File: src/rtl/regfile_scoreboard.sv
// regfile_scoreboard: NUM_REGS x DATA_W register file with two combinational
// read ports, one write port and a per-register busy scoreboard.
// The issue stage reserves a destination (busy=1); writeback clears it.
//
// Reserve handshake: Reserve acts as valid, ReserveOk acts as ready. A
// reservation takes effect only on a rising edge where Reserve && ReserveOk;
// otherwise it is dropped and the requester must hold Reserve/ReserveReg
// stable until ReserveOk is seen high. ReserveOk does not depend on Reserve.
module regfile_scoreboard #(
  parameter int DATA_W   = 32,
  parameter int NUM_REGS = 8,
  parameter int ADDR_W   = $clog2(NUM_REGS),
  parameter int ZERO_REG = 1,
  parameter int BYPASS   = 1
) (
  input  logic                clk,
  input  logic                reset,
  input  logic [ADDR_W-1:0]   ReadReg1,
  input  logic [ADDR_W-1:0]   ReadReg2,
  output logic [DATA_W-1:0]   ReadData1,
  output logic [DATA_W-1:0]   ReadData2,
  output logic                ReadBusy1,
  output logic                ReadBusy2,
  input  logic                RegWrite,
  input  logic [ADDR_W-1:0]   WriteReg,
  input  logic [DATA_W-1:0]   WriteData,
  input  logic                Reserve,
  input  logic [ADDR_W-1:0]   ReserveReg,
  output logic                ReserveOk,
  output logic [NUM_REGS-1:0] BusyVec,
  output logic [ADDR_W:0]     BusyCount
);

  localparam bit ZR = (ZERO_REG != 0);
  localparam bit BP = (BYPASS != 0);
  localparam logic [ADDR_W:0] CNT_ONE = {{ADDR_W{1'b0}}, 1'b1};

  logic [DATA_W-1:0]   regs [NUM_REGS];
  logic [NUM_REGS-1:0] busy;
  logic [NUM_REGS-1:0] busy_next;
  logic [ADDR_W:0]     count;
  logic [ADDR_W:0]     count_next;

  logic wr_eff;
  logic rsv_zero;
  logic rsv_eff;
  logic cnt_inc;
  logic cnt_dec;

  // Qualify write and reserve requests; r0 is inert when hardwired.
  always_comb begin
    wr_eff    = RegWrite && !(ZR && (WriteReg == '0));
    rsv_zero  = ZR && (ReserveReg == '0);
    ReserveOk = rsv_zero || !busy[ReserveReg] || (wr_eff && (WriteReg == ReserveReg));
    rsv_eff   = Reserve && ReserveOk && !rsv_zero;
  end

  // Next scoreboard: writeback clears first, then a reserve sets (reserve wins).
  always_comb begin
    busy_next = busy;
    if (wr_eff)  busy_next[WriteReg]   = 1'b0;
    if (rsv_eff) busy_next[ReserveReg] = 1'b1;
  end

  // Incremental popcount; a write+reserve of the same busy register nets zero.
  always_comb begin
    cnt_inc    = rsv_eff && !busy[ReserveReg];
    cnt_dec    = wr_eff && busy[WriteReg] && !(rsv_eff && (ReserveReg == WriteReg));
    count_next = count;
    if (cnt_inc && !cnt_dec)      count_next = count + CNT_ONE;
    else if (cnt_dec && !cnt_inc) count_next = count - CNT_ONE;
  end

  // Register data storage; reset overrides any same-cycle write.
  always_ff @(posedge clk) begin
    if (reset) begin
      for (int i = 0; i < NUM_REGS; i++) regs[i] <= '0;
    end else if (wr_eff) begin
      regs[WriteReg] <= WriteData;
    end
  end

  // Scoreboard bits and busy counter.
  always_ff @(posedge clk) begin
    if (reset) begin
      busy  <= '0;
      count <= '0;
    end else begin
      busy  <= busy_next;
      count <= count_next;
    end
  end

  // Read port 1: base value, optional write bypass, optional zero register.
  always_comb begin
    ReadData1 = regs[ReadReg1];
    ReadBusy1 = busy[ReadReg1];
    if (BP && wr_eff && (WriteReg == ReadReg1)) begin
      ReadData1 = WriteData;
      ReadBusy1 = 1'b0;
    end
    if (ZR && (ReadReg1 == '0)) begin
      ReadData1 = '0;
      ReadBusy1 = 1'b0;
    end
  end

  // Read port 2: same rules as port 1.
  always_comb begin
    ReadData2 = regs[ReadReg2];
    ReadBusy2 = busy[ReadReg2];
    if (BP && wr_eff && (WriteReg == ReadReg2)) begin
      ReadData2 = WriteData;
      ReadBusy2 = 1'b0;
    end
    if (ZR && (ReadReg2 == '0)) begin
      ReadData2 = '0;
      ReadBusy2 = 1'b0;
    end
  end

  assign BusyVec   = busy;
  assign BusyCount = count;

endmodule

File: config.mk
export PLATFORM = asap7
export DESIGN_NAME = regfile_scoreboard
export DESIGN_NICKNAME = d
export VERILOG_FILES = /design/src/rtl/regfile_scoreboard.sv
export SDC_FILE = /design/constraint.sdc
export NUM_CORES = 1
export LEC_CHECK = 0
export ABC_CLOCK_PERIOD_IN_PS = 400
export BUFFER_PORTS_ARGS = -buffer_cell BUFx2_ASAP7_75t_R
export CAP_MARGIN = 20
export CORE_ASPECT_RATIO = 0.75
export CORE_UTILIZATION = 55
export CORNER = TC
export DETAILED_ROUTE_END_ITERATION = 6
export PLACE_DENSITY = 0.79
export SLEW_MARGIN = 20
export SYNTH_ARGS = -nofsm -noshare
export SYNTH_HDL_FRONTEND = slang
export SYNTH_SLANG_ARGS = --single-unit
File: constraint.sdc
# times in ps, capacitances in fF
create_clock -name clk -period 400 [get_ports clk]
set_clock_uncertainty 15 [all_clocks]
set_input_delay 20 -clock clk [delete_from_list [all_inputs] [get_ports clk]]
set_output_delay 20 -clock clk [all_outputs]
set_load 0.5 [all_outputs]
==> report_table.html, run 1 <==
<table>
<tr><th>Metric</th><th>Value</th></tr>
<tr><th colspan="2">Min path</th></tr>
<tr><td>Worst hold path depth</td><td>5</td></tr>
<tr><td>Class of the tightest hold or removal check</td><td>in -&gt; reg</td></tr>
<tr><th colspan="2">Power and ir drop</th></tr>
<tr><td>Power Dens Cells</td><td>7240 mW/mm²</td></tr>
<tr><td>Internal Pwr Total</td><td>around 1.2 mW</td></tr>
<tr><td>Sequential power share</td><td>45.3%</td></tr>
<tr><td>Proportion of power drawn by combinational gates</td><td>20.7%</td></tr>
<tr><td>Sw Ratio</td><td>27.4%</td></tr>
<tr><td>Switching power</td><td>0.455 mW</td></tr>
<tr><td>IR drop worst, VDD</td><td>4.19 mV</td></tr>
<tr><td>Relative contribution of the clock network to total power</td><td>34.0%</td></tr>
<tr><td>Standby leakage power</td><td>216 nW</td></tr>
<tr><th colspan="2">STA</th></tr>
<tr><td>Max-slew violation count</td><td>0</td></tr>
<tr><td>Peak clock frequency supported by timing</td><td>roughly 2.7 GHz</td></tr>
<tr><td>Worst slew margin</td><td>40.2%</td></tr>
<tr><td>Final clock period utilization by the worst path</td><td>around 93%</td></tr>
<tr><td>Setup ws final</td><td>about 27 ps</td></tr>
<tr><td>Final number of hold-violating endpoints</td><td>0</td></tr>
<tr><td>Min Tclk post-route</td><td>373 ps</td></tr>
<tr><td>Total setup violations reported at the end of the flow</td><td>0</td></tr>
<tr><td>RSZ-0062 raised after global routing</td><td>false</td></tr>
<tr><td>Sum of negative setup slack</td><td>0 ps</td></tr>
<tr><td>Tightest hold margin</td><td>approximately 5.7 ps</td></tr>
<tr><td>Transition time at the pin with the least slew margin</td><td>~190 ps</td></tr>
<tr><th colspan="2">Run</th></tr>
<tr><td>Number of max-capacitance violations reported</td><td>0</td></tr>
<tr><th colspan="2">Finish</th></tr>
<tr><td>Net count, final</td><td>1,943</td></tr>
<tr><td>Fraction of final layout cells with drive strength greater than 1</td><td>roughly 36%</td></tr>
<tr><td>Diode count</td><td>0</td></tr>
<tr><td>Utilization after layout</td><td>around three fifths</td></tr>
<tr><td>Most frequent cells in the layout</td><td>268 x BUFx2_ASAP7_75t_R, 235 x DFFHQNx1_ASAP7_75t_R, 214 x INVx1_ASAP7_75t_R</td></tr>
<tr><td>Count of non-filler cells in the finished layout</td><td>about 2,000</td></tr>
<tr><td>Most common cell after layout, fill and taps aside</td><td>BUFx2_ASAP7_75t_R</td></tr>
<tr><td>Relative area change from synthesis to final layout</td><td>9.99%</td></tr>
<tr><th colspan="2">Worst setup path</th></tr>
<tr><td>Depth of the worst register-to-register path</td><td>11</td></tr>
<tr><td>Maximum fanout encountered on the critical timing path</td><td>4</td></tr>
<tr><td>CP startpoint kind</td><td>register</td></tr>
<tr><td>Chain of cells forming the critical path</td><td>INVx1 &gt; OA211x2 &gt; AO21x1 &gt; OAI21x1 &gt; AND3x1 &gt; FAx1 &gt; INVx1 &gt; OA211x2 &gt; AO22x1 &gt; XNOR2x1 &gt; AND2x2</td></tr>
<tr><td>Library cell contributing the largest single delay on the critical path</td><td>DFFHQNx1_ASAP7_75t_R</td></tr>
<tr><td>Critical Path AT</td><td>427 ps</td></tr>
<tr><td>Critical path capture point type</td><td>register</td></tr>
<tr><td>Maximum single-stage delay on the critical path</td><td>64 ps</td></tr>
<tr><td>Data required time of the worst path</td><td>between 400 and 500 ps</td></tr>
<tr><td>Critical path class</td><td>reg -&gt; reg</td></tr>
<tr><th colspan="2">Detailed routing</th></tr>
<tr><td>Detail Route Antenna Nets</td><td>0</td></tr>
<tr><td>Post-DR wirelength/cell</td><td>between 2 and 3 µm</td></tr>
<tr><td>Number of violations reported at the end of detailed-routing iteration 0</td><td>588</td></tr>
<tr><td>Routed via count divided by cell count</td><td>8.90</td></tr>
<tr><td>Pre-Repair DR Iteration Count</td><td>4</td></tr>
<tr><td>Detailed-route wire length</td><td>~5.5 mm</td></tr>
<tr><td>Vias</td><td>roughly 18,000</td></tr>
<tr><td>Residual DRC</td><td>0</td></tr>
<tr><th colspan="2">Clock network</th></tr>
<tr><td>Clock-pin transition on the worst setup and hold timing paths</td><td>around 18 ps</td></tr>
<tr><td>Clk root buf</td><td>BUFx8_ASAP7_75t_R</td></tr>
<tr><td>CTS sink cnt</td><td>approximately 240</td></tr>
<tr><td>TritonCTS clock tree</td><td>done</td></tr>
<tr><td>Worst skew pair latency</td><td>82 ps</td></tr>
<tr><td>H-tree level count</td><td>1</td></tr>
<tr><td>Clk buf depth</td><td>3</td></tr>
<tr><td># Post-CTS Setup Buffers</td><td>0</td></tr>
<tr><td>Cts bufs inserted</td><td>14</td></tr>
<tr><th colspan="2">Logic synthesis</th></tr>
<tr><td>Top-area cell type share of the netlist area</td><td>roughly a third</td></tr>
<tr><td>Synth Instances</td><td>1,747</td></tr>
<tr><td>Yosys reg bits</td><td>235</td></tr>
<tr><td>Mapped Avg Cell Area</td><td>0.120 µm²</td></tr>
<tr><td>Syn Std Cell Area</td><td>209 µm²</td></tr>
<tr><td>Sequential element share of the synthesized area</td><td>around a third</td></tr>
<tr><td>Cell types occupying the most area after synthesis</td><td>DFFHQNx1_ASAP7_75t_R 33%, OA21x2_ASAP7_75t_R 8.4%, OA211x2_ASAP7_75t_R 7.9%</td></tr>
<tr><td>Mapped Nets</td><td>1,796</td></tr>
<tr><td>Distinct cells, synth</td><td>32</td></tr>
<tr><td>Largest area contributor in the netlist</td><td>DFFHQNx1_ASAP7_75t_R</td></tr>
<tr><td>Synthesis warning total</td><td>1</td></tr>
<tr><th colspan="2">GRT</th></tr>
<tr><td>Via count of the first global-routing pass</td><td>15,350</td></tr>
<tr><td>Global-route usage over all layers</td><td>13.9%</td></tr>
<tr><td>Overflow after GRT</td><td>0</td></tr>
<tr><td>Largest net degree at the start of global routing</td><td>117</td></tr>
<tr><td>Wire length of the first global-routing pass</td><td>8.32 mm</td></tr>
<tr><th colspan="2">Floorplan</th></tr>
<tr><td>Initial core utilization</td><td>55.5%</td></tr>
<tr><td>Standard cell core area</td><td>roughly 380 µm²</td></tr>
<tr><td>Die W</td><td>between 20 and 25 µm</td></tr>
<tr><td>Die boundary height</td><td>between 15 and 20 µm</td></tr>
<tr><td>Count of pins on the block boundary</td><td>127</td></tr>
<tr><td>Die Footprint</td><td>463 µm²</td></tr>
<tr><td>Placement row count</td><td>62</td></tr>
<tr><th colspan="2">Placed design</th></tr>
<tr><td>Placement-stage worst setup slack</td><td>about 12 ps</td></tr>
<tr><td>Detailed Place HPWL</td><td>3.28 mm</td></tr>
<tr><td>GP Congestion</td><td>approximately 0.56</td></tr>
<tr><td>Number of buffer cells added on primary ports</td><td>approximately 130</td></tr>
<tr><td>Number of instances in the placed design</td><td>1,856</td></tr>
<tr><th colspan="2">Status</th></tr>
<tr><td>Result of the run</td><td>finished, final reports clean</td></tr>
</table>
==> worst paths after layout <==
path                                                 from                        end  slack (ps)
worst min register to register  regs[4][21]$_SDFFCE_PN0P_  regs[4][21]$_SDFFCE_PN0P_          52
worst max register to register      BusyVec[6]$_SDFF_PP0_  BusyCount[2]$_SDFFE_PP0P_          27
worst min-delay path                        ReserveReg[0]      BusyVec[4]$_SDFF_PP0_           6
worst max-delay path                BusyVec[6]$_SDFF_PP0_  BusyCount[2]$_SDFFE_PP0P_          27
==> synthesized netlist by cell type <==
library cell,number
DFFHQNx1_ASAP7_75t_R,235
INVx1_ASAP7_75t_R,214
OA21x2_ASAP7_75t_R,171
BUFx2_ASAP7_75t_R,163
AO21x1_ASAP7_75t_R,162
OA211x2_ASAP7_75t_R,141
AO32x1_ASAP7_75t_R,131
OAI21x1_ASAP7_75t_R,131
NAND2x1_ASAP7_75t_R,113
NOR2x1_ASAP7_75t_R,100
AO221x1_ASAP7_75t_R,65
OR3x1_ASAP7_75t_R,39
BUFx3_ASAP7_75t_R,17
AND2x2_ASAP7_75t_R,14
AND3x1_ASAP7_75t_R,9
XNOR2x2_ASAP7_75t_R,7
AOI21x1_ASAP7_75t_R,6
AND4x1_ASAP7_75t_R,5
OR2x2_ASAP7_75t_R,3
XNOR2x1_ASAP7_75t_R,3
XOR2x2_ASAP7_75t_R,3
AO22x1_ASAP7_75t_R,2
BUFx6f_ASAP7_75t_R,2
INVx2_ASAP7_75t_R,2
OR4x1_ASAP7_75t_R,2
AND2x4_ASAP7_75t_R,1
AND3x2_ASAP7_75t_R,1
AND5x1_ASAP7_75t_R,1
AO211x2_ASAP7_75t_R,1
FAx1_ASAP7_75t_R,1
NAND2x2_ASAP7_75t_R,1
TIELOx1_ASAP7_75t_R,1
==> logic make-up after synthesis <==
| family | Yosys count | share of synthesized area (%) |
|---|---|---|
| AOI/OAI and AO/OA | 810 | 42.8 |
| xor gates and xnor gates | 13 | 1.02 |
| adders and majority gates | 1 | 0.0977 |
| buffers and inverters | 398 | 11.1 |
| DFF | 235 | 32.8 |
| other | 1 | 0.0209 |
| and+or+nand+nor | 289 | 12.2 |
==> worst max-delay path, delay by kind of cell (launching register included) <==
kind / cells / cell delay [ps]
fa+ha+maj: 1 / 24
simple gates: 2 / 55
buf+inv: 2 / 37
compound gates: 5 / 142
flops: 1 / 64
xor+xnor: 1 / 22
==> registers in the layout, summed over array words and instances (netlist names) <==
register and flops:
BusyCount 4, BusyVec 7, regs 224
==> area by class of cell <==
| class | count | area, µm² |
|---|---|---|
| Multi-Input combinational cell | 1113 | 117 |
| Inverter | 216 | 9.48 |
| Timing Repair Buffer | 313 | 24.8 |
| Clock buffer | 20 | 5.73 |
| Sequential cell | 235 | 68.5 |
| Tap cell | 124 | 3.62 |
| Clock inverter | 3 | 0.306 |
| Tie cell | 1 | 0.0437 |
| Fill cell | 1922 | 146 |
==> power by group through the flow <==
stage | clock [mW] | sequential (mW) | combinational [mW]
floorplan | 0 | 0.776 | 0.244
global placement | 0 | 0.778 | 0.313
detailed placement | 0 | 0.778 | 0.315
CTS | 0.564 | 0.755 | 0.338
global route | 0.584 | 0.754 | 0.357
finish | 0.565 | 0.754 | 0.344
==> per-layer routing <==
| layer | up-vias | wire (µm) | track usage, % |
|---|---|---|---|
| M5 | 2 | 123 | 1.78 |
| M6 | 0 | 0 | 0 |
| M7 | - | 0 | 0 |
| M3 | 1784 | 2620 | 28.1 |
| M1 | 6545 | - | - |
| M4 | 149 | 942 | 2.97 |
| M2 | 9541 | 1800 | 34.3 |
==> metrics by stage <==
step / cell area, µm² / power [mW]
after floorplan: 209 / 1.02
after global placement: 213 / 1.09
after detailed placement: 213 / 1.09
after CTS: 229 / 1.66
after global routing: 230 / 1.69
final: 230 / 1.66
==> what timing repair did <==
action	4_1_cts	5_1_grt
resized for setup	0	1
hold buffers	145	0
endpoints found under the hold margin	231	0
endpoints found under the setup margin	0	1
No activity file was read; power rests on OpenSTA's default activity.
==> run 2: changes to the inputs <==
--- a/config.mk
+++ b/config.mk
@@ -8,7 +8,7 @@
 export ABC_CLOCK_PERIOD_IN_PS = 400
 export BUFFER_PORTS_ARGS = -buffer_cell BUFx2_ASAP7_75t_R
 export CAP_MARGIN = 20
-export CORE_ASPECT_RATIO = 0.75
+export CORE_ASPECT_RATIO = 0.9
 export CORE_UTILIZATION = 55
 export CORNER = TC
 export DETAILED_ROUTE_END_ITERATION = 6
==> run 2 against run 1 <==
Compared with the run above:
- clock power up 4.1%
- setup slack worse by 6.5 ps
- sequential power about the same
- sequential cell count unchanged
- non-clock buffer count up 44
- critical path depth unchanged
- clock-buffer cell count up 29
- first-iteration DRC count down 4.9%
- critical endpoint is now ReadData1[31]
==> report_table.html, run 2 (same netlist as run 1, synthesis figures left out) <==
<table>
<tr><th>Metric</th><th>Value</th></tr>
<tr><th colspan="2">STA</th></tr>
<tr><td>Min Tclk post-route</td><td>380 ps (+6.53 ps)</td></tr>
<tr><td>Sum of negative setup slack</td><td>0 ps (unchanged)</td></tr>
<tr><td>Final number of hold-violating endpoints</td><td>0 (unchanged)</td></tr>
<tr><td>Transition time at the pin with the least slew margin</td><td>228 ps (+37.1 ps)</td></tr>
<tr><td>Tightest hold margin</td><td>6.66 ps (+0.987 ps)</td></tr>
<tr><td>Peak clock frequency supported by timing</td><td>2.63 GHz (-1.7%)</td></tr>
<tr><td>Max-slew violation count</td><td>0 (unchanged)</td></tr>
<tr><td>Worst slew margin</td><td>28.6% (-12 points)</td></tr>
<tr><td>Total setup violations reported at the end of the flow</td><td>0 (unchanged)</td></tr>
<tr><td>RSZ-0062 raised after global routing</td><td>false</td></tr>
<tr><td>Final clock period utilization by the worst path</td><td>95.0% (+1.6 points)</td></tr>
<tr><th colspan="2">GRT</th></tr>
<tr><td>Largest net degree at the start of global routing</td><td>71 (-39%)</td></tr>
<tr><td>Via count of the first global-routing pass</td><td>16,017 (+4.3%)</td></tr>
<tr><td>Global-route usage over all layers</td><td>14.0% (+0.14 points)</td></tr>
<tr><td>Overflow after GRT</td><td>0 (unchanged)</td></tr>
<tr><td>Wire length of the first global-routing pass</td><td>8.35 mm (+0.38%)</td></tr>
<tr><th colspan="2">Detailed routing</th></tr>
<tr><td>Pre-Repair DR Iteration Count</td><td>7 (+3)</td></tr>
<tr><td>Number of violations reported at the end of detailed-routing iteration 0</td><td>559 (-4.9%)</td></tr>
<tr><td>Post-DR wirelength/cell</td><td>2.61 µm (-3.7%)</td></tr>
<tr><td>Routed via count divided by cell count</td><td>8.67 (-2.6%)</td></tr>
<tr><td>Vias</td><td>18,272 (+1.4%)</td></tr>
<tr><td>Residual DRC</td><td>0 (unchanged)</td></tr>
<tr><td>Detailed-route wire length</td><td>5.50 mm (+0.16%)</td></tr>
<tr><td>Detail Route Antenna Nets</td><td>0 (unchanged)</td></tr>
<tr><th colspan="2">Clock network</th></tr>
<tr><td>Worst skew pair latency</td><td>102 ps (+20 ps)</td></tr>
<tr><td>Cts bufs inserted</td><td>29 (+15)</td></tr>
<tr><td>Clk root buf</td><td>BUFx4_ASAP7_75t_R</td></tr>
<tr><td>H-tree level count</td><td>1 (unchanged)</td></tr>
<tr><td>Clk buf depth</td><td>3 (unchanged)</td></tr>
<tr><td>Clock-pin transition on the worst setup and hold timing paths</td><td>16 ps (-2 ps)</td></tr>
<tr><td>TritonCTS clock tree</td><td>done</td></tr>
<tr><td>CTS sink cnt</td><td>235 (unchanged)</td></tr>
<tr><th colspan="2">Worst setup path</th></tr>
<tr><td>Data required time of the worst path</td><td>365 ps (-89 ps)</td></tr>
<tr><td>CP startpoint kind</td><td>input pin</td></tr>
<tr><td>Chain of cells forming the critical path</td><td>BUFx2 &gt; BUFx2 &gt; BUFx2 &gt; BUFx3 &gt; OR2x2 &gt; OA21x2 &gt; AND4x1 &gt; AOI21x1 &gt; BUFx6f &gt; AO32x1 &gt; BUFx2</td></tr>
<tr><td>Cell with the most instances on the worst path</td><td>BUFx2_ASAP7_75t_R</td></tr>
<tr><td>Maximum single-stage delay on the critical path</td><td>52 ps (-12 ps)</td></tr>
<tr><td>Critical Path AT</td><td>345 ps (-82 ps)</td></tr>
<tr><td>Critical path class</td><td>in -&gt; out</td></tr>
<tr><td>Critical path capture point type</td><td>primary output</td></tr>
<tr><td>Library cell contributing the largest single delay on the critical path</td><td>AOI21x1_ASAP7_75t_R</td></tr>
<tr><td>Maximum fanout encountered on the critical timing path</td><td>16 (+12)</td></tr>
<tr><th colspan="2">Placed design</th></tr>
<tr><td>Detailed Place HPWL</td><td>3.27 mm (-0.51%)</td></tr>
<tr><td>GP Congestion</td><td>0.561 (-0.16%)</td></tr>
<tr><td>Number of buffer cells added on primary ports</td><td>125 (unchanged)</td></tr>
<tr><td>Number of instances in the placed design</td><td>1,869 (+0.70%)</td></tr>
<tr><th colspan="2">Floorplan</th></tr>
<tr><td>Placement row count</td><td>68 (+9.7%)</td></tr>
<tr><td>Die W</td><td>22.5 µm (-8.0%)</td></tr>
<tr><td>Initial core utilization</td><td>55.6% (about the same)</td></tr>
<tr><td>Standard cell core area</td><td>376 µm² (about the same)</td></tr>
<tr><td>Count of pins on the block boundary</td><td>127 (unchanged)</td></tr>
<tr><td>Die Footprint</td><td>462 µm² (-0.15%)</td></tr>
<tr><td>Die boundary height</td><td>20.5 µm (+8.5%)</td></tr>
<tr><th colspan="2">Finish</th></tr>
<tr><td>Most frequent cells in the layout</td><td>317 x BUFx2_ASAP7_75t_R, 235 x DFFHQNx1_ASAP7_75t_R, 214 x INVx1_ASAP7_75t_R</td></tr>
<tr><td>Number of flip-flops under the largest register name</td><td>224 (unchanged)</td></tr>
<tr><td>Net count, final</td><td>2,002 (+3.0%)</td></tr>
<tr><td>Fraction of final layout cells with drive strength greater than 1</td><td>38.1% (+2.3 points)</td></tr>
<tr><td>Relative area change from synthesis to final layout</td><td>12.0%</td></tr>
<tr><td>Most common cell after layout, fill and taps aside</td><td>BUFx2_ASAP7_75t_R</td></tr>
<tr><td>Largest Register</td><td>regs</td></tr>
<tr><td>Count of non-filler cells in the finished layout</td><td>2,107 (+4.0%)</td></tr>
<tr><td>Utilization after layout</td><td>62.3% (+1.2 points)</td></tr>
<tr><td>Diode count</td><td>0 (unchanged)</td></tr>
<tr><td>Filler instances</td><td>1,928 (+0.31%)</td></tr>
<tr><th colspan="2">Min path</th></tr>
<tr><td>Class of the tightest hold or removal check</td><td>in -&gt; reg</td></tr>
<tr><th colspan="2">Power and ir drop</th></tr>
<tr><td>Standby leakage power</td><td>218 nW (+1.1%)</td></tr>
<tr><td>IR drop worst, VDD</td><td>3.39 mV (-19%)</td></tr>
<tr><td>Power Dens Cells</td><td>7230 mW/mm² (about the same)</td></tr>
<tr><th colspan="2">Run</th></tr>
<tr><td>Number of max-capacitance violations reported</td><td>0 (unchanged)</td></tr>
<tr><th colspan="2">Status</th></tr>
<tr><td>Result of the run</td><td>finished, final reports clean</td></tr>
</table>
==> run 2: where the power goes <==
part           switching, mW  internal [mW]
Clock                  0.254          0.333
Sequential            0.0227          0.733
Combinational          0.178          0.171
==> run 2: cell type report <==
| class | instances | area, µm² | area share, % |
|---|---|---|---|
| flip-flops and latches | 235 | 68.5 | 29.3 |
| inverters | 216 | 9.48 | 4.05 |
| well taps | 136 | 3.97 | 1.70 |
| tie cells | 1 | 0.0437 | 0.0187 |
| repair buffers | 357 | 27.5 | 11.7 |
| clock buffers | 49 | 7.28 | 3.11 |
| multi-input cells | 1113 | 117 | 50.1 |
==> run 2: per-layer routing <==
layer / vias up / global-route usage [%] / routed length, µm / share of wire (%)
M1: 6675 / - / - / -
M2: 9723 / 32.6 / 1770 / 32
M3: 1700 / 29.4 / 2670 / 48
M4: 174 / 3.30 / 898 / 16
M5: 0 / 2.27 / 163 / 3.0
M6: 0 / 0 / 0 / 0
M7: - / 0 / 0 / 0
==> run 2: what timing repair did <==
item	4_1_cts	5_1_grt
resized for setup	0	1
endpoints found under the hold margin	231	0
setup buffers	0	0
hold buffers	189	0
setup endpoints to repair	0	4
==> run 2: final timing paths <==
| check | slack [ps] | endpoint | from | cells after the start |
|---|---|---|---|---|
| setup / recovery | 20 | ReadData1[31] | WriteReg[2] | 11 |
| hold / removal | 7 | regs[5][4]$_SDFFCE_PN0P_ | WriteReg[1] | 6 |
| setup reg to reg | 30 | BusyCount[2]$_SDFFE_PP0P_ | BusyVec[7]$_SDFF_PP0_ | 11 |
| hold reg to reg | 52 | regs[1][4]$_SDFFCE_PN0P_ | regs[1][4]$_SDFFCE_PN0P_ | 2 |
==> run 2: worst max-delay path: cells and delay by family <==
family | cells | cell delay [ps]
AO/OA/AOI/OAI | 3 | 114
buffers and inverters | 6 | 150
AND/OR/NAND/NOR | 2 | 54
==> run 2: metrics by stage <==
stage / power [mW] / instance area [µm²] / setup slack [ps]
floorplan: 1.02 / 209 / 45.7
global placement: 1.09 / 213 / 11.4
detailed placement: 1.09 / 213 / 9.05
CTS: 1.69 / 234 / 10.7
global route: 1.73 / 234 / 13.4
finish: 1.69 / 234 / 20.1
==> run 3: changes to the inputs <==
--- a/config.mk
+++ b/config.mk
@@ -5,12 +5,13 @@
 export SDC_FILE = /design/constraint.sdc
 export NUM_CORES = 1
 export LEC_CHECK = 0
-export ABC_CLOCK_PERIOD_IN_PS = 400
+export ABC_CLOCK_PERIOD_IN_PS = 455
 export BUFFER_PORTS_ARGS = -buffer_cell BUFx2_ASAP7_75t_R
 export CAP_MARGIN = 20
 export CORE_ASPECT_RATIO = 0.9
 export CORE_UTILIZATION = 55
 export CORNER = TC
+export CTS_CLUSTER_SIZE = 20
 export DETAILED_ROUTE_END_ITERATION = 6
 export PLACE_DENSITY = 0.79
 export SLEW_MARGIN = 20
==> constraint.sdc (replaced) <==
# times in ps, capacitances in fF
create_clock -name clk -period 455 [get_ports clk]
set_clock_uncertainty 15 [all_clocks]
set_input_delay 22.75 -clock clk [delete_from_list [all_inputs] [get_ports clk]]
set_output_delay 22.75 -clock clk [all_outputs]
set_load 0.5 [all_outputs]
==> run 3 against run 2 <==
Compared with the run above:
- final cell count grew 0.28%
- non-clock buffer count is 1 higher
- utilization up 0.24 points
- design area grew 0.38%
- critical path depth stayed put
- sequential share of layout area is 0.11 points lower
- sequential power fell by 12%
- routed wire length increased by 0.67%
- register-to-register slack improved by 51 ps
- clock power shrank 8.2%
- global-route usage increased by 0.15 points
- via count decreased by 0.99%
- critical path type is now reg -> reg
==> report_table.html, run 3 (same netlist as run 1, synthesis figures left out) <==
<table>
<tr><th>Metric</th><th>Value</th></tr>
<tr><th colspan="2">Status</th></tr>
<tr><td>Result of the run</td><td>finished, final reports clean</td></tr>
<tr><th colspan="2">Worst setup path</th></tr>
<tr><td>Capture point of the worst reg-to-reg path</td><td>BusyCount[2]$_SDFFE_PP0P_</td></tr>
<tr><td>Data required time of the worst path</td><td>533 ps (+168 ps)</td></tr>
<tr><td>Chain of cells forming the critical path</td><td>INVx1 &gt; OA211x2 &gt; AO21x1 &gt; OAI21x1 &gt; AND3x1 &gt; FAx1 &gt; INVx1 &gt; OA211x2 &gt; AO22x1 &gt; XNOR2x1 &gt; AND2x2</td></tr>
<tr><td>CP startpoint kind</td><td>register</td></tr>
<tr><td>Origin of the critical flop-to-flop path</td><td>BusyVec[6]$_SDFF_PP0_</td></tr>
<tr><td>Critical Path AT</td><td>452 ps (+107 ps)</td></tr>
<tr><td>Top delay family on crit path</td><td>compound AO/OA/AOI/OAI gates</td></tr>
<tr><td>Maximum single-stage delay on the critical path</td><td>63 ps (+12 ps)</td></tr>
<tr><td>Worst Path Buf+Inv</td><td>2 (-4)</td></tr>
<tr><td>Depth of the worst register-to-register path</td><td>11 (unchanged)</td></tr>
<tr><td>Reg2Reg Setup Slack</td><td>81 ps (+51 ps)</td></tr>
<tr><td>Library cell contributing the largest single delay on the critical path</td><td>DFFHQNx1_ASAP7_75t_R</td></tr>
<tr><td>Maximum fanout encountered on the critical timing path</td><td>4 (-12)</td></tr>
<tr><td>Critical path class</td><td>reg -&gt; reg</td></tr>
<tr><td>Critical path capture point type</td><td>register</td></tr>
<tr><th colspan="2">Floorplan</th></tr>
<tr><td>Initial core utilization</td><td>55.6% (unchanged)</td></tr>
<tr><td>Placement row count</td><td>68 (unchanged)</td></tr>
<tr><td>Die boundary height</td><td>20.5 µm (unchanged)</td></tr>
<tr><td>Count of pins on the block boundary</td><td>127 (unchanged)</td></tr>
<tr><td>Die W</td><td>22.5 µm (unchanged)</td></tr>
<tr><td>Die Footprint</td><td>462 µm² (unchanged)</td></tr>
<tr><td>Standard cell core area</td><td>376 µm² (unchanged)</td></tr>
<tr><th colspan="2">Power and ir drop</th></tr>
<tr><td>Standby leakage power</td><td>218 nW (+0.24%)</td></tr>
<tr><td>IR drop worst, VDD</td><td>2.60 mV (-23%)</td></tr>
<tr><td>Power Dens Cells</td><td>6440 mW/mm² (-11%)</td></tr>
<tr><th colspan="2">Finish</th></tr>
<tr><td>Diode count</td><td>0 (unchanged)</td></tr>
<tr><td>Net count, final</td><td>2,003 (+0.050%)</td></tr>
<tr><td>Number of flip-flops under the largest register name</td><td>224 (unchanged)</td></tr>
<tr><td>Most common cell after layout, fill and taps aside</td><td>BUFx2_ASAP7_75t_R</td></tr>
<tr><td>Fraction of final layout cells with drive strength greater than 1</td><td>38.3% (+0.19 points)</td></tr>
<tr><td>Most frequent cells in the layout</td><td>326 x BUFx2_ASAP7_75t_R, 235 x DFFHQNx1_ASAP7_75t_R, 214 x INVx1_ASAP7_75t_R</td></tr>
<tr><td>Design Area, Final</td><td>235 µm² (+0.38%)</td></tr>
<tr><td>Largest Register</td><td>regs</td></tr>
<tr><td>Relative area change from synthesis to final layout</td><td>12.4%</td></tr>
<tr><td>Count of non-filler cells in the finished layout</td><td>2,113 (+0.28%)</td></tr>
<tr><th colspan="2">Placed design</th></tr>
<tr><td>Total cell area at the placement stage</td><td>213 µm² (about the same)</td></tr>
<tr><td>Placement-stage worst setup slack</td><td>75.1 ps (+66.1 ps)</td></tr>
<tr><td>GP Congestion</td><td>0.562 (about the same)</td></tr>
<tr><td>Detailed Place HPWL</td><td>3.19 mm (-2.4%)</td></tr>
<tr><td>Number of buffer cells added on primary ports</td><td>125 (unchanged)</td></tr>
<tr><td>Number of instances in the placed design</td><td>1,866 (-0.16%)</td></tr>
<tr><th colspan="2">Clock network</th></tr>
<tr><td>Clk buf depth</td><td>3 (unchanged)</td></tr>
<tr><td>CTS sink cnt</td><td>235 (unchanged)</td></tr>
<tr><td># Post-CTS Setup Buffers</td><td>0 (unchanged)</td></tr>
<tr><td>Worst skew pair latency</td><td>106 ps (+4 ps)</td></tr>
<tr><td>H-tree level count</td><td>1 (unchanged)</td></tr>
<tr><td>Clock-pin transition on the worst setup and hold timing paths</td><td>16 ps (about the same)</td></tr>
<tr><td>Number of hold-repair buffers added at the cts stage</td><td>192 (+1.6%)</td></tr>
<tr><td>Number of cells upsized or downsized after cts</td><td>0 (unchanged)</td></tr>
<tr><td>Cts bufs inserted</td><td>29 (unchanged)</td></tr>
<tr><td>TritonCTS clock tree</td><td>done</td></tr>
<tr><td>Clk root buf</td><td>BUFx4_ASAP7_75t_R</td></tr>
<tr><th colspan="2">STA</th></tr>
<tr><td>Final number of hold-violating endpoints</td><td>0 (unchanged)</td></tr>
<tr><td>Min Tclk post-route</td><td>374 ps</td></tr>
<tr><td>RSZ-0062 raised after global routing</td><td>false</td></tr>
<tr><td>Transition time at the pin with the least slew margin</td><td>170 ps (-58.1 ps)</td></tr>
<tr><td>Setup ws final</td><td>80.6 ps (+60.5 ps)</td></tr>
<tr><td>Max-slew violation count</td><td>0 (unchanged)</td></tr>
<tr><td>Worst slew margin</td><td>46.8% (+18 points)</td></tr>
<tr><td>Total setup violations reported at the end of the flow</td><td>0 (unchanged)</td></tr>
<tr><td>Sum of negative setup slack</td><td>0 ps (unchanged)</td></tr>
<tr><td>Peak clock frequency supported by timing</td><td>2.67 GHz</td></tr>
<tr><td>Final clock period utilization by the worst path</td><td>82.3%</td></tr>
<tr><th colspan="2">GRT</th></tr>
<tr><td>Busiest layer in global routing</td><td>M2</td></tr>
<tr><td>Wire length of the first global-routing pass</td><td>8.43 mm (+0.97%)</td></tr>
<tr><td>Global-route track usage on M3</td><td>29.8% (+0.39 points)</td></tr>
<tr><td>Largest net degree at the start of global routing</td><td>83 (+17%)</td></tr>
<tr><td>Overflow after GRT</td><td>0 (unchanged)</td></tr>
<tr><td>M2 track demand over resource in global routing</td><td>33.1% (+0.53 points)</td></tr>
<tr><td>Via count of the first global-routing pass</td><td>16,299 (+1.8%)</td></tr>
<tr><td>Fraction of M4 tracks used by global routing</td><td>3.37% (+0.067 points)</td></tr>
<tr><td>Global-route usage over all layers</td><td>14.1% (+0.15 points)</td></tr>
<tr><th colspan="2">Detailed routing</th></tr>
<tr><td>Residual DRC</td><td>0 (unchanged)</td></tr>
<tr><td>Vias</td><td>18,091 (-0.99%)</td></tr>
<tr><td>Pre-Repair DR Iteration Count</td><td>4 (-3)</td></tr>
<tr><td>Detailed-route wire length</td><td>5.53 mm (+0.67%)</td></tr>
<tr><td>Number of violations reported at the end of detailed-routing iteration 0</td><td>574 (+2.7%)</td></tr>
<tr><td>Post-DR wirelength/cell</td><td>2.62 µm (+0.39%)</td></tr>
<tr><td>Routed via count divided by cell count</td><td>8.56 (-1.3%)</td></tr>
<tr><td>Detail Route Antenna Nets</td><td>0 (unchanged)</td></tr>
<tr><th colspan="2">Min path</th></tr>
<tr><td>Class of the tightest hold or removal check</td><td>in -&gt; reg</td></tr>
<tr><td>Endpoint with the worst hold slack</td><td>BusyVec[5]$_SDFF_PP0_</td></tr>
<tr><td>Start point of the worst hold path</td><td>ReserveReg[0]</td></tr>
<tr><td>Worst hold path depth</td><td>6 (unchanged)</td></tr>
<tr><th colspan="2">Run</th></tr>
<tr><td>Number of max-capacitance violations reported</td><td>0 (unchanged)</td></tr>
</table>
run 3: changes by cell type in the layout (fill, tap and decap cells not counted), sizes merged:
cell,previous run,this run
BUF,406,409
CKINVDC,0,1
INV,216,218
run 3: area by class of cell:
type	count	area [µm²]
clock inverter	3	0.467
tie	1	0.0437
inverter	216	9.48
sequential	235	68.5
multi-input combinational	1113	117
fill	1953	141
tap	136	3.97
timing repair buffer	358	27.7
clock buffer	51	7.46
run 3: how the worst max path moves through the flow:
stage,end,from,slack [ps],cells past startpoint
after floorplan,BusyCount[2]$_SDFFE_PP0P_,BusyVec[7]$_SDFF_PP0_,101,11
after global placement,BusyCount[2]$_SDFFE_PP0P_,WriteReg[2],82,12
after detailed placement,BusyCount[2]$_SDFFE_PP0P_,WriteReg[2],75,12
after CTS,BusyCount[2]$_SDFFE_PP0P_,BusyVec[7]$_SDFF_PP0_,85,11
after global routing,BusyCount[2]$_SDFFE_PP0P_,BusyVec[6]$_SDFF_PP0_,73,11
final,BusyCount[2]$_SDFFE_PP0P_,BusyVec[6]$_SDFF_PP0_,81,11
run 3: per-layer routing:
layer / part of all wire (%) / up-vias / routed length, µm
M5: 2.3 / 2 / 129
M2: 32 / 9603 / 1780
M6: 0 / 0 / 0
M3: 49 / 1652 / 2710
M7: 0 / - / 0
M4: 16 / 153 / 911
M1: - / 6681 / -
run 3: through the flow:
| step | total power, mW | hold slack, ps | util, % |
|---|---|---|---|
| after floorplan | 0.897 | 18.2 | - |
| after global placement | 0.960 | 47.9 | 56.6 |
| after detailed placement | 0.962 | 48.3 | 56.6 |
| after CTS | 1.51 | 0.266 | 62.5 |
| after global routing | 1.55 | 0.866 | 62.5 |
| final | 1.51 | 7.17 | 62.5 |
run 3: power by group:
group | switching (mW) | total [mW] | leakage, nW | internal (mW)
logic | 0.157 | 0.308 | 156 | 0.151
clock network | 0.234 | 0.540 | 10.1 | 0.305
registers | 0.0203 | 0.664 | 51.9 | 0.644
total | 0.412 | 1.51 | 218 | 1.10
run 3: worst min-delay path, cell delays in order:
cell and delay [ps]:
BUFx2_ASAP7_75t_R 15, BUFx2_ASAP7_75t_R 22, BUFx2_ASAP7_75t_R 24, AND4x1_ASAP7_75t_R 16, OA21x2_ASAP7_75t_R 22, BUFx2_ASAP7_75t_R 17
